[config.mk]
export PLATFORM = asap7
export DESIGN_NAME = reversible_pipe_adder
export DESIGN_NICKNAME = d
export VERILOG_FILES = /design/src/rtl/reversible_pipe_adder.sv
export SDC_FILE = /design/constraint.sdc
export NUM_CORES = 1
export LEC_CHECK = 0
export BUFFER_PORTS_ARGS = -buffer_cell BUFx2_ASAP7_75t_R
export CAP_MARGIN = 40
export CORE_MARGIN = 1
export CORE_UTILIZATION = 58
export CORNER = TC
export DETAILED_ROUTE_END_ITERATION = 8
export PLACE_DENSITY = 0.81
export SETUP_SLACK_MARGIN = 40.0
export SLEW_MARGIN = 5
export SYNTH_ARGS = -nofsm -noshare
export SYNTH_HDL_FRONTEND = slang
export SYNTH_SLANG_ARGS = --single-unit
[constraint.sdc]
# times in ps, capacitances in fF
create_clock -name clk -period 350 [get_ports clk]
set_clock_uncertainty 20 [all_clocks]
set_input_delay 0 -clock clk [delete_from_list [all_inputs] [get_ports clk]]
set_output_delay 0 -clock clk [all_outputs]
set_load 0.5 [all_outputs]
[src/rtl/reversible_pipe_adder.sv]
// reversible_pipe_adder
// Pipelined add/subtract unit for the MAC datapath. A WIDTH-bit operation is
// split into NSTG = WIDTH/CHUNK ripple chunks, one chunk per register stage.
// Every chunk is a ripple of reversible full-adder cells (two Peres gates per
// bit). Operand bits that have not been added yet travel with the beat and
// shrink by CHUNK bits per stage. Finished result bits grow by CHUNK bits per
// stage. The output is valid NSTG cycles after acceptance, with full
// valid/ready back-pressure.
//
// Ports:
//   clk        clock, rising edge
//   rst        synchronous active-high reset, clears all stages
//   in_valid   operand beat valid
//   in_ready   block accepts a beat this cycle (= !stall)
//   a, b       WIDTH-bit operands
//   cin        carry-in (add) / borrow-in (subtract)
//   sub        0: a+b+cin, 1: a-b-cin
//   out_valid  result beat valid
//   out_ready  downstream accepts the result beat
//   sum        WIDTH-bit result, modulo 2^WIDTH
//   cout       add: carry-out; subtract: 1 means no borrow
//   overflow   two's-complement signed overflow

module reversible_pipe_adder #(
  parameter int WIDTH = 16,
  parameter int CHUNK = 4
) (
  input  logic             clk,
  input  logic             rst,
  input  logic             in_valid,
  output logic             in_ready,
  input  logic [WIDTH-1:0] a,
  input  logic [WIDTH-1:0] b,
  input  logic             cin,
  input  logic             sub,
  output logic             out_valid,
  input  logic             out_ready,
  output logic [WIDTH-1:0] sum,
  output logic             cout,
  output logic             overflow
);

  localparam int CHUNK_SAFE = (CHUNK < 1) ? 1 : CHUNK;
  localparam int NSTG       = WIDTH / CHUNK_SAFE;

  if ((CHUNK < 1) || ((WIDTH % CHUNK_SAFE) != 0)) begin : g_badParams
    $error("reversible_pipe_adder: WIDTH must be a positive multiple of CHUNK");
  end

  // Reversible full adder: Peres(x, y, 0) gives x^y and x&y.
  // Peres(x^y, c, x&y) then gives the sum and the carry-out.
  function automatic logic [1:0] revFullAdd(input logic x, input logic y, input logic c);
    logic p1q, p1r;
    p1q = x ^ y;
    p1r = x & y;
    return {(p1q & c) ^ p1r, p1q ^ c};
  endfunction

  // One ripple chunk. It returns {carry-out, CHUNK sum bits}.
  function automatic logic [CHUNK_SAFE:0] addChunk(input logic [CHUNK_SAFE-1:0] x,
                                                   input logic [CHUNK_SAFE-1:0] y,
                                                   input logic c);
    logic [CHUNK_SAFE-1:0] s;
    logic [1:0]            fa;
    logic                  cy;
    s  = '0;
    cy = c;
    for (int i = 0; i < CHUNK_SAFE; i++) begin
      fa   = revFullAdd(x[i], y[i], cy);
      s[i] = fa[0];
      cy   = fa[1];
    end
    return {cy, s};
  endfunction

  logic             w_stall;
  logic             w_adv;
  logic [WIDTH-1:0] w_bEff;
  logic             w_cEff;

  // Subtract is implemented as a + ~b + ~cin.
  // The borrow-in becomes an inverted carry-in.
  assign w_bEff = sub ? ~b : b;
  assign w_cEff = sub ? ~cin : cin;

  // A stall freezes the whole pipe. Bubbles are not compacted.
  assign w_stall  = out_valid && !out_ready;
  assign w_adv    = !w_stall;
  assign in_ready = !w_stall;

  for (genvar k = 0; k < NSTG; k++) begin : g_stg
    localparam int REM = WIDTH - k * CHUNK_SAFE;

    logic                         w_vIn;
    logic                         w_cIn;
    logic [REM-1:0]               w_aRem;
    logic [REM-1:0]               w_bRem;
    logic [CHUNK_SAFE:0]          w_res;
    logic [(k+1)*CHUNK_SAFE-1:0]  w_sNext;
    logic                         r_valid;
    logic                         r_c;
    logic [(k+1)*CHUNK_SAFE-1:0]  r_s;

    if (k == 0) begin : g_src
      assign w_vIn   = in_valid;
      assign w_cIn   = w_cEff;
      assign w_aRem  = a;
      assign w_bRem  = w_bEff;
      assign w_sNext = w_res[CHUNK_SAFE-1:0];
    end else begin : g_src
      assign w_vIn   = g_stg[k-1].r_valid;
      assign w_cIn   = g_stg[k-1].r_c;
      assign w_aRem  = g_stg[k-1].g_fwd.r_a;
      assign w_bRem  = g_stg[k-1].g_fwd.r_b;
      assign w_sNext = {w_res[CHUNK_SAFE-1:0], g_stg[k-1].r_s};
    end

    // The lowest remaining operand bits are the chunk this stage adds.
    assign w_res = addChunk(w_aRem[CHUNK_SAFE-1:0], w_bRem[CHUNK_SAFE-1:0], w_cIn);

    always_ff @(posedge clk) begin
      if (rst) begin
        r_valid <= 1'b0;
        r_c     <= 1'b0;
        r_s     <= '0;
      end else if (w_adv) begin
        r_valid <= w_vIn;
        r_c     <= w_res[CHUNK_SAFE];
        r_s     <= w_sNext;
      end
    end

    if (k < NSTG - 1) begin : g_fwd
      logic [REM-CHUNK_SAFE-1:0] r_a;
      logic [REM-CHUNK_SAFE-1:0] r_b;

      always_ff @(posedge clk) begin
        if (rst) begin
          r_a <= '0;
          r_b <= '0;
        end else if (w_adv) begin
          r_a <= w_aRem[REM-1:CHUNK_SAFE];
          r_b <= w_bRem[REM-1:CHUNK_SAFE];
        end
      end
    end else begin : g_flag
      logic r_ov;

      // The carry into the MSB is recovered from the MSB sum bit
      // (s = a ^ b ^ carry-in). Overflow is that carry XOR the carry-out.
      always_ff @(posedge clk) begin
        if (rst) begin
          r_ov <= 1'b0;
        end else if (w_adv) begin
          r_ov <= (w_res[CHUNK_SAFE-1] ^ w_aRem[CHUNK_SAFE-1] ^ w_bRem[CHUNK_SAFE-1])
                  ^ w_res[CHUNK_SAFE];
        end
      end
    end
  end

  assign out_valid = g_stg[NSTG-1].r_valid;
  assign sum       = g_stg[NSTG-1].r_s;
  assign cout      = g_stg[NSTG-1].r_c;
  assign overflow  = g_stg[NSTG-1].g_flag.r_ov;

endmodule

==> results of run 1 <==
## layout make-up
type	instances	area, um2
clock buffer	13	1.808
clock inverter	3	0.2916
fill	441	25.40
inverter	84	3.805
multi-input combinational	228	26.01
sequential	97	28.29
tap	74	2.158
timing repair buffer	198	14.74
## cell families (layout without fill, tap and decap cells)
group / count (synthesis) / in the layout / share of synthesized area
DFF: 97 / 97 / 0.4582
adders and majority gates: 16 / 16 / 0.05291
AOI/OAI and AO/OA: 110 / 110 / 0.2017
xor gates and xnor gates: 18 / 18 / 0.04676
buffers and inverters: 117 / 298 / 0.1205
and+or+nand+nor: 84 / 84 / 0.1200
## final timing paths
kind                                from                    end  slack (ps)  cells past startpoint
setup / recovery   g_stg[2].g_fwd.r_a[0]                sum[15]           3                     10
hold / removal                 out_ready              out_valid           6                      7
setup reg to reg   g_stg[2].g_fwd.r_a[0]                sum[15]           3                     10
hold reg to reg   g_stg[0].g_fwd.r_b[11]  g_stg[1].g_fwd.r_b[7]          50                      2
## Yosys cell counts (all sizes together)
| library cell | instances |
|---|---|
| DFFHQN | 97 |
| NAND2 | 74 |
| OR2 | 9 |
| NOR2 | 1 |
| OA211 | 83 |
| XNOR2 | 5 |
| AO21 | 4 |
| FA | 16 |
| BUF | 33 |
| AOI21 | 5 |
| OA21 | 18 |
| INV | 84 |
| XOR2 | 13 |
## where the power goes
group	internal, mW	switching, mW
registers	0.361	0.0131
clock network	0.102	0.116
logic	0.0874	0.0596
## sequential cells by signal (all words and copies together) (netlist names)
| signal | cells |
|---|---|
| overflow | 1 |
| out_valid | 1 |
| g_stg.g_fwd.r_a | 24 |
| g_stg.r_c | 3 |
| g_stg.g_fwd.r_b | 24 |
| g_stg.r_s | 24 |
| cout | 1 |
| sum | 16 |
| g_stg.r_valid | 3 |
## what timing repair did
item / in CTS / in global routing
hold buffers: 114 / 18
setup buffers: 1 / 1
pin swaps: 6 / 5
hold endpoints to repair: 37 / 11
setup endpoints to repair: 5 / 7
gates resized for setup: 6 / 0
## routing by layer
metal,vias up,global-route usage
M1,1725,-
M4,50,0.02883
M2,2263,0.1872
M7,-,0
M3,232,0.1932
M6,0,0
M5,0,0.03062
## worst register-to-register path, stage delays in order (launching register included)
cell and delay [ps]:
DFFHQNx1 62, INVx2 13, FAx1 23, INVx1 17, FAx1 22, INVx1 18, FAx1 32, INVx1 21
FAx1 60, NAND2x1 19, OA211x2 29
## metrics by stage
step / setup WS, ps / utilization / cell area (um2)
floorplan: 22.41 / - / 61.79
global placement: 10.20 / 0.6353 / 65.11
detailed placement: 3.439 / 0.6353 / 65.11
CTS: -4.168 / 0.7385 / 75.70
global route: -6.491 / 0.7522 / 77.10
finish: 2.738 / 0.7522 / 77.10
==> results.json, run 1 <==
{
  "wl_m3_um": 575,
  "synth_top_cell_area_share": 0.4582,
  "boundaryPins": 58,
  "tightest_slew_ps": 199.8,
  "vias": 4270,
  "grt_use_total": 0.09031,
  "cp_top_family": "adder cells",
  "cp_max_fo": 2,
  "crit_arrival_ps": 385,
  "top_layer": "M5",
  "rsz0062_at_grt": "true",
  "place_inst": 547,
  "grt_pass1_vias": 4056,
  "fp-row-count": 37,
  "clk_pin_slew_worst_paths_ps": 55,
  "clockBufferDepth": 2,
  "initial_core_util": 0.6023,
  "diodes": 0,
  "numPortBuffers": 57,
  "netlist_area_um2": 61.73,
  "nNetsFinal": 672,
  "wl_m4_um": 99,
  "min_period_over_period": 0.9922,
  "peakVddDrop_v": 0.005180,
  "syn_avg_cell_area_um2": 0.1397,
  "synth.yosys.seq_area_share": 0.4582,
  "fmax_mhz": 2880,
  "crit_path_start_kind": "flip-flop",
  "final_common_cell": "BUFx2",
  "totalWireLength_um": 1124,
  "fin_tns_setup_ps": 0,
  "cts_max_level": 3,
  "design_power_total_mw": 0.7391,
  "netlist_top_cells_area": "DFFHQNx1 46%, OA211x2 16%, NAND2x1 10%, INVx1 5.9%, FAx1 5.3%",
  "drc": 0,
  "drt-initial-drc-count": 152,
  "gp_congestion": 0.5235,
  "netlist_instances": 442,
  "wl_per_cell_um": 1.613,
  "drive_gt1_frac": 0.5634,
  "end_kind": "flip-flop",
  "die_h_um": 12.32,
  "min_period_ps": 347.3,
  "hpwl_um": 591.5,
  "status": "completed",
  "worstSetupPathType": "reg -> reg",
  "layout_common_cells": "199 x BUFx2, 97 x DFFHQNx1, 83 x OA211x2",
  "cts_buffers": 9,
  "setup_viol": 0,
  "ys_warn_count": 1,
  "synth-seq-cells": 97,
  "slew_headroom": 0.3756,
  "avgViaCountPerCell": 6.126,
  "p_per_area_nw_per_um2": 9587,
  "die_area_um2": 151.7,
  "cts.sinks": 97,
  "grt_max_degree": 83,
  "grt_pass1_wl_um": 1780,
  "synthToLayoutAreaGrowth_pct": 24.89,
  "final-max-slew-violation-count": 0,
  "core-area_um2": 102.5,
  "clk_latency_ps": 75,
  "die_w_um": 12.32,
  "finalNonFillerCells": 697,
  "slowest_delay_ps": 62,
  "cts-root-buf": "BUFx2",
  "syn-num-nets": 496,
  "synth_cell_types": 18,
  "overflow": 0,
  "dr.pass1.iters": 4,
  "cap_violations": 0,
  "p_leak_nw": 68.41,
  "hold_path.class": "in -> reg",
  "crit_chain": "INVx2 > FAx1 > INVx1 > FAx1 > INVx1 > FAx1 > INVx1 > FAx1 > NAND2x1 > OA211x2",
  "required_ps": 387,
  "cp_num_buf_inv": 4,
  "hold_viol_final": 0,
  "wl_m2_um": 399,
  "timing.hold.ws_ps": 6.460,
  "cp_common_cell": "FAx1",
  "final_antenna_net_count": 0,
  "cts_tree": "built",
  "yosysTopAreaCell": "DFFHQNx1",
  "slowest_stage": "DFFHQNx1"
}
Power figures use the tool's default switching activity.
==> inputs of run 2 (changes only) <==
ABC_AREA = 1   (was default)
CORE_UTILIZATION = 59   (was 58)
==> run 2 against run 1 <==
- register-to-register slack better by 6 ps
- maximum frequency is 1.8% higher
- wire length is 13% higher
- cell count rose by 24%
- global-route usage grew 0.84 points
- via count grew 21%
- critical endpoint unchanged
==> results.json, run 2 <==
{
  "yosysMostFrequentCell": "INVx1",
  "totalWireLength_um": 1272,
  "netlist_instances": 591,
  "r2r-end": "sum[15]",
  "r2r_start": "g_stg[2].g_fwd.r_a[0]",
  "synth_cell_types": 20,
  "crit_path_start": "g_stg[2].g_fwd.r_a[0]",
  "wl_m3_um": 662,
  "numPortBuffers": 57,
  "clk_pin_slew_worst_paths_ps": 28,
  "layout_common_cells": "203 x BUFx2, 103 x INVx1, 97 x DFFHQNx1",
  "drc": 0,
  "worstSetupPathType": "reg -> reg",
  "r2r_cells": 10,
  "netlist_top_cells_area": "DFFHQNx1 39%, AOI21x1 13%, NAND2x1 11%, AO21x1 8.2%, INVx1 6.7%",
  "core-area_um2": 119.6,
  "synth_ff_type": "DFFHQNx1",
  "min_period_ps": 341.2,
  "hold_viol_final": 0,
  "synthToLayoutAreaGrowth_pct": 22.33,
  "clockBufferDepth": 2,
  "grt_pass1_wl_um": 2211,
  "async_flop_share": 0,
  "grt_pass1_vias": 5027,
  "boundaryPins": 58,
  "gp_congestion": 0.5205,
  "syn_avg_cell_area_um2": 0.1231,
  "p_leak_nw": 74.84,
  "top_regs": "g_stg.g_fwd.r_a x24, g_stg.g_fwd.r_b x24, g_stg.r_s x24",
  "vias": 5159,
  "synthTopCellsByCount": "111 x INVx1, 97 x DFFHQNx1, 94 x NAND2x1",
  "cts_tree": "built",
  "status": "completed",
  "p_per_area_nw_per_um2": 7963,
  "drive_gt1_frac": 0.3439,
  "cts.sinks": 97,
  "die_w_um": 13.10,
  "holdPathEnd": "g_stg[0].g_fwd.r_a[7]",
  "hold_path_depth": 7,
  "clkPwrFrac": 0.262,
  "tightest_slew_ps": 214.9,
  "fp-row-count": 40,
  "syn-num-nets": 645,
  "final-max-slew-violation-count": 0,
  "design_power_total_mw": 0.7085,
  "power_frac_seq": 0.514,
  "switchingPower_mw": 0.1962,
  "final_antenna_net_count": 0,
  "hpwl_um": 726.3,
  "crit_path_start_kind": "flip-flop",
  "peakVddDrop_v": 0.005213,
  "synth.yosys.seq_area_share": 0.3889,
  "netlist_area_um2": 72.74,
  "wl_per_cell_um": 1.471,
  "wl_m2_um": 445,
  "setup_viol": 0,
  "nNetsFinal": 834,
  "required_ps": 380,
  "setup_ws_ps": 8.775,
  "slew_headroom": 0.3285,
  "hp-start": "a[11]",
  "die_area_um2": 171.7,
  "ys_warn_count": 1,
  "cts-root-buf": "BUFx4",
  "synth_top_cell_area_share": 0.3889,
  "grt_max_degree": 67,
  "overflow": 0,
  "rsz0062_at_grt": "true",
  "netSwitchingFraction": 0.2768,
  "avgViaCountPerCell": 5.964,
  "yosysTopAreaCell": "DFFHQNx1",
  "cap_violations": 0,
  "intPower_mw": 0.5123,
  "drt-initial-drc-count": 142,
  "final_common_cell": "BUFx2",
  "cts_max_level": 3,
  "cp_max_fo": 2,
  "crit_arrival_ps": 371,
  "die_h_um": 13.10,
  "wl_m4_um": 114,
  "r2r_slack_ps": 9,
  "end_kind": "flip-flop",
  "fmax_mhz": 2931,
  "dr.pass1.iters": 4,
  "grt_use_total": 0.09868,
  "synth-seq-cells": 97,
  "diodes": 0,
  "min_period_over_period": 0.9749,
  "clk_latency_ps": 66,
  "fin_tns_setup_ps": 0,
  "comb_power_share": 0.225,
  "initial_core_util": 0.6084,
  "place_ws_ps": 7.542,
  "hold_path.class": "in -> reg",
  "cts_buffers": 9
}
==> run 2: changes by cell type after synthesis, sizes merged <==
cell,change
XNOR2,-4
OAI21,+28
INV,+32
OA211,-83
BUF,+8
OR2,-9
AO21,+64
AND2,+15
NAND2,+20
NOR2,+28
AOI21,+76
XOR2,-9
OA21,-17
==> run 2: repair_timing <==
action                                  in CTS  in global routing
gates resized for setup                      4                  2
endpoints found under the setup margin       5                  5
endpoints found under the hold margin       96                  2
pin swaps                                    3                  4
hold buffers                               144                  2
setup buffers                                5                  2
==> run 2: per-stage QoR <==
step	util	instances	hold slack, ps	instance area (um2)
6_report	0.7443	865	0.3903	88.98
5_1_grt	0.7443	865	0.2642	88.98
4_1_cts	0.7413	861	-2.445	88.63
3_5_place_dp	0.6352	696	6.848	75.95
3_3_place_gp	0.6352	696	6.477	75.95
2_1_floorplan	-	591	-13.91	72.97
==> run 2: logic make-up (layout without fill, tap and decap cells) <==
kind of cell,after synthesis,after routing,share of synthesized area
xor gates and xnor gates,5,5,0.01102
buffers and inverters,157,351,0.1305
AOI/OAI and AO/OA,178,178,0.2580
DFF,97,97,0.3889
adders and majority gates,16,16,0.04490
and+or+nand+nor,138,138,0.1668
==> run 2: power by group through the flow <==
stage / Combinational, mW / Sequential (mW) / Clock, mW
detailed placement: 0.119 / 0.377 / 0
floorplan: 0.105 / 0.376 / 0
global placement: 0.118 / 0.377 / 0
global route: 0.167 / 0.365 / 0.196
finish: 0.159 / 0.364 / 0.185
CTS: 0.156 / 0.364 / 0.187
==> run 2: how the worst max path moves through the flow <==
stage / endpoint / depth (start not counted) / slack [ps]
final: sum[15] / 10 / 9
after global routing: sum[15] / 10 / -9
after CTS: sum[15] / 10 / 8
after detailed placement: sum[15] / 10 / 8
after global placement: sum[15] / 10 / 25
after floorplan: sum[15] / 10 / 20
==> run 2: worst max-delay path: stages (launching register included) <==
cell      delay, ps
DFFHQNx1         58
INVx2            13
FAx1             24
INVx1            18
FAx1             24
INVx1            18
FAx1             29
INVx1            25
FAx1             54
AO21x1           30
AOI21x1          12
==> run 2: cell type report <==
class	instances	area (um2)
multi-input cells	337	34.96
fillers	534	30.57
flip-flops and latches	97	28.29
repair buffers	219	16.45
inverters	116	5.263
well taps	80	2.333
clock buffers	12	1.400
clock inverters	4	0.2916
==> run 2: routing by layer <==
| layer | global-route usage | up-vias | part of all wire |
|---|---|---|---|
| M1 | - | 2143 | - |
| M6 | 0 | 0 | 0 |
| M7 | 0 | - | 0 |
| M5 | 0.03400 | 0 | 0.039 |
| M3 | 0.2123 | 250 | 0.52 |
| M2 | 0.2100 | 2723 | 0.35 |
| M4 | 0.02369 | 43 | 0.090 |
==> inputs of run 3 (changes only) <==
clock period = 380 ps   (was 350 ps; I/O delays follow)
==> run 3 against run 2 <==
- the run now ends with negative hold slack unresolved
- cell area rose by 0.33%
- cell count did not move
- count of clock-buffer cells in the layout rose by 3
- hold slack got worse by 1.3 ps
- global-route usage barely moved
- via count rose by 0.81%
- flip-flop and latch count did not move
- clock power rose by 11%
- maximum frequency rose by 3.0%
- setup slack improved by 40 ps
- power fell by 3.3%
==> results.json, run 3 (same netlist as run 2, synthesis figures left out) <==
{
  "layout_common_cells": "204 x BUFx2, 109 x INVx1, 97 x DFFHQNx1",
  "diodes": 0,
  "cts-root-buf": "BUFx4",
  "comb_power_share": 0.212,
  "numPortBuffers": 57,
  "slew_headroom": 0.2153,
  "intPower_mw": 0.5030,
  "clk_pin_slew_worst_paths_ps": 29,
  "initial_core_util": 0.6084,
  "clk_latency_ps": 66,
  "synthToLayoutAreaGrowth_pct": 22.73,
  "dr.pass1.iters": 4,
  "min_period_over_period": 0.8722,
  "wl_per_cell_um": 1.510,
  "timing.hold.ws_ps": -0.9178,
  "tightest_slew_ps": 251.1,
  "hold_viol_final": 3,
  "status": "finished with violations",
  "drive_gt1_frac": 0.3363,
  "rsz0062_at_grt": "true",
  "cp_common_cell": "FAx1",
  "fin_area_um2": 89.27,
  "cts_tree": "built",
  "top_regs": "g_stg.g_fwd.r_a x24, g_stg.g_fwd.r_b x24, g_stg.r_s x24",
  "fmax_mhz": 3017,
  "gp_congestion": 0.5266,
  "final-max-slew-violation-count": 0,
  "cp_max_fo": 2,
  "final_common_cell": "BUFx2",
  "place_inst": 696,
  "grt_max_degree": 69,
  "drt-initial-drc-count": 140,
  "violations": "negative hold slack",
  "wl_m2_um": 475,
  "cts.sinks": 97,
  "die_area_um2": 171.7,
  "cap_violations": 0,
  "peakVddDrop_v": 0.004555,
  "crit_chain": "INVx2 > FAx1 > INVx1 > FAx1 > INVx1 > FAx1 > INVx1 > FAx1 > AO21x1 > AOI21x1",
  "slowest_delay_ps": 58,
  "worstSetupPathType": "reg -> reg",
  "clockBufferDepth": 2,
  "boundaryPins": 58,
  "fin_tns_setup_ps": 0,
  "clkPwrFrac": 0.299,
  "core-area_um2": 119.6,
  "hold_path.class": "in -> reg",
  "slowest_stage": "DFFHQNx1",
  "vias": 5201,
  "crit_arrival_ps": 361,
  "p_per_area_nw_per_um2": 7676,
  "grt_use_total": 0.09865,
  "grt_pass1_vias": 5090,
  "cts_buffers": 9,
  "wl_m3_um": 670,
  "switchingPower_mw": 0.1821,
  "required_ps": 410,
  "totalWireLength_um": 1306,
  "finalNonFillerCells": 865,
  "avgViaCountPerCell": 6.013,
  "netSwitchingFraction": 0.2658,
  "power_frac_seq": 0.489,
  "final_antenna_net_count": 0,
  "end_kind": "flip-flop",
  "drc": 0,
  "p_leak_nw": 75.02,
  "crit_path_start_kind": "flip-flop",
  "die_w_um": 13.10,
  "fin_util": 0.7467,
  "min_period_ps": 331.4,
  "grt_pass1_wl_um": 2205,
  "wl_m4_um": 108,
  "fillers": 537,
  "fp-row-count": 40,
  "overflow": 0,
  "hpwl_um": 734.7,
  "setup_viol": 0,
  "nNetsFinal": 834,
  "die_h_um": 13.10,
  "cts_max_level": 3,
  "placed_cell_area_um2": 75.86
}
==> run 3: cell count changes in the layout (fill, tap and decap cells not counted), sizes merged <==
cell | before | now
BUF | 231 | 234
INV | 120 | 117
==> run 3: final cells by class <==
class,count,area [um2],share of cell area
Clock buffer,15,2.056,0.02303
Clock inverter,1,0.1021,0.001143
Inverter,116,5.176,0.05798
Multi-Input combinational cell,337,34.96,0.3916
Sequential cell,97,28.29,0.3168
Tap cell,80,2.333,0.02613
Timing Repair Buffer,219,16.36,0.1832
==> run 3: worst paths after layout <==
check	to	cells after the start	start	slack (ps)
setup / recovery	sum[15]	10	g_stg[2].g_fwd.r_a[0]	49
hold / removal	g_stg[0].r_valid	7	in_valid	-0.9
setup reg to reg	sum[15]	10	g_stg[2].g_fwd.r_a[0]	49
hold reg to reg	sum[9]	2	g_stg[2].r_s[9]	42
==> run 3: layer usage <==
layer / vias to the layer above / part of all wire / GRT usage
M2: 2787 / 0.36 / 0.2131
M7: - / 0 / 0
M3: 224 / 0.51 / 0.2056
M1: 2143 / - / -
M4: 47 / 0.083 / 0.02701
M5: 0 / 0.039 / 0.03596
M6: 0 / 0 / 0
==> run 3: power groups by stage <==
stage	sequential (mW)	clock, mW	combinational, mW
after floorplan	0.346	0	0.0957
after global placement	0.347	0	0.107
after detailed placement	0.347	0	0.109
after CTS	0.335	0.205	0.142
after global routing	0.336	0.214	0.153
final	0.335	0.205	0.146
==> run 3: critical path, delay by kind of cell, from the launching register on <==
| kind | cells | cell delay (ps) |
|---|---|---|
| adder cells (fa/ha/maj) | 4 | 125 |
| buffers and inverters | 4 | 71 |
| flip-flops | 1 | 58 |
| AO/OA/AOI/OAI | 2 | 42 |
==> run 3: repair_timing <==
item,4_1_cts,5_1_grt
setup buffers,3,2
setup endpoints to repair,2,2
pin swaps,2,4
hold buffers,144,4
gates resized for setup,1,1
endpoints found under the hold margin,97,4
==> run 3: metrics by stage <==
step	power (mW)	setup WS, ps
global placement	0.4544	39.72
CTS	0.6816	42.68
global route	0.7027	31.95
finish	0.6852	48.58
floorplan	0.4420	46.90
detailed placement	0.4562	31.00
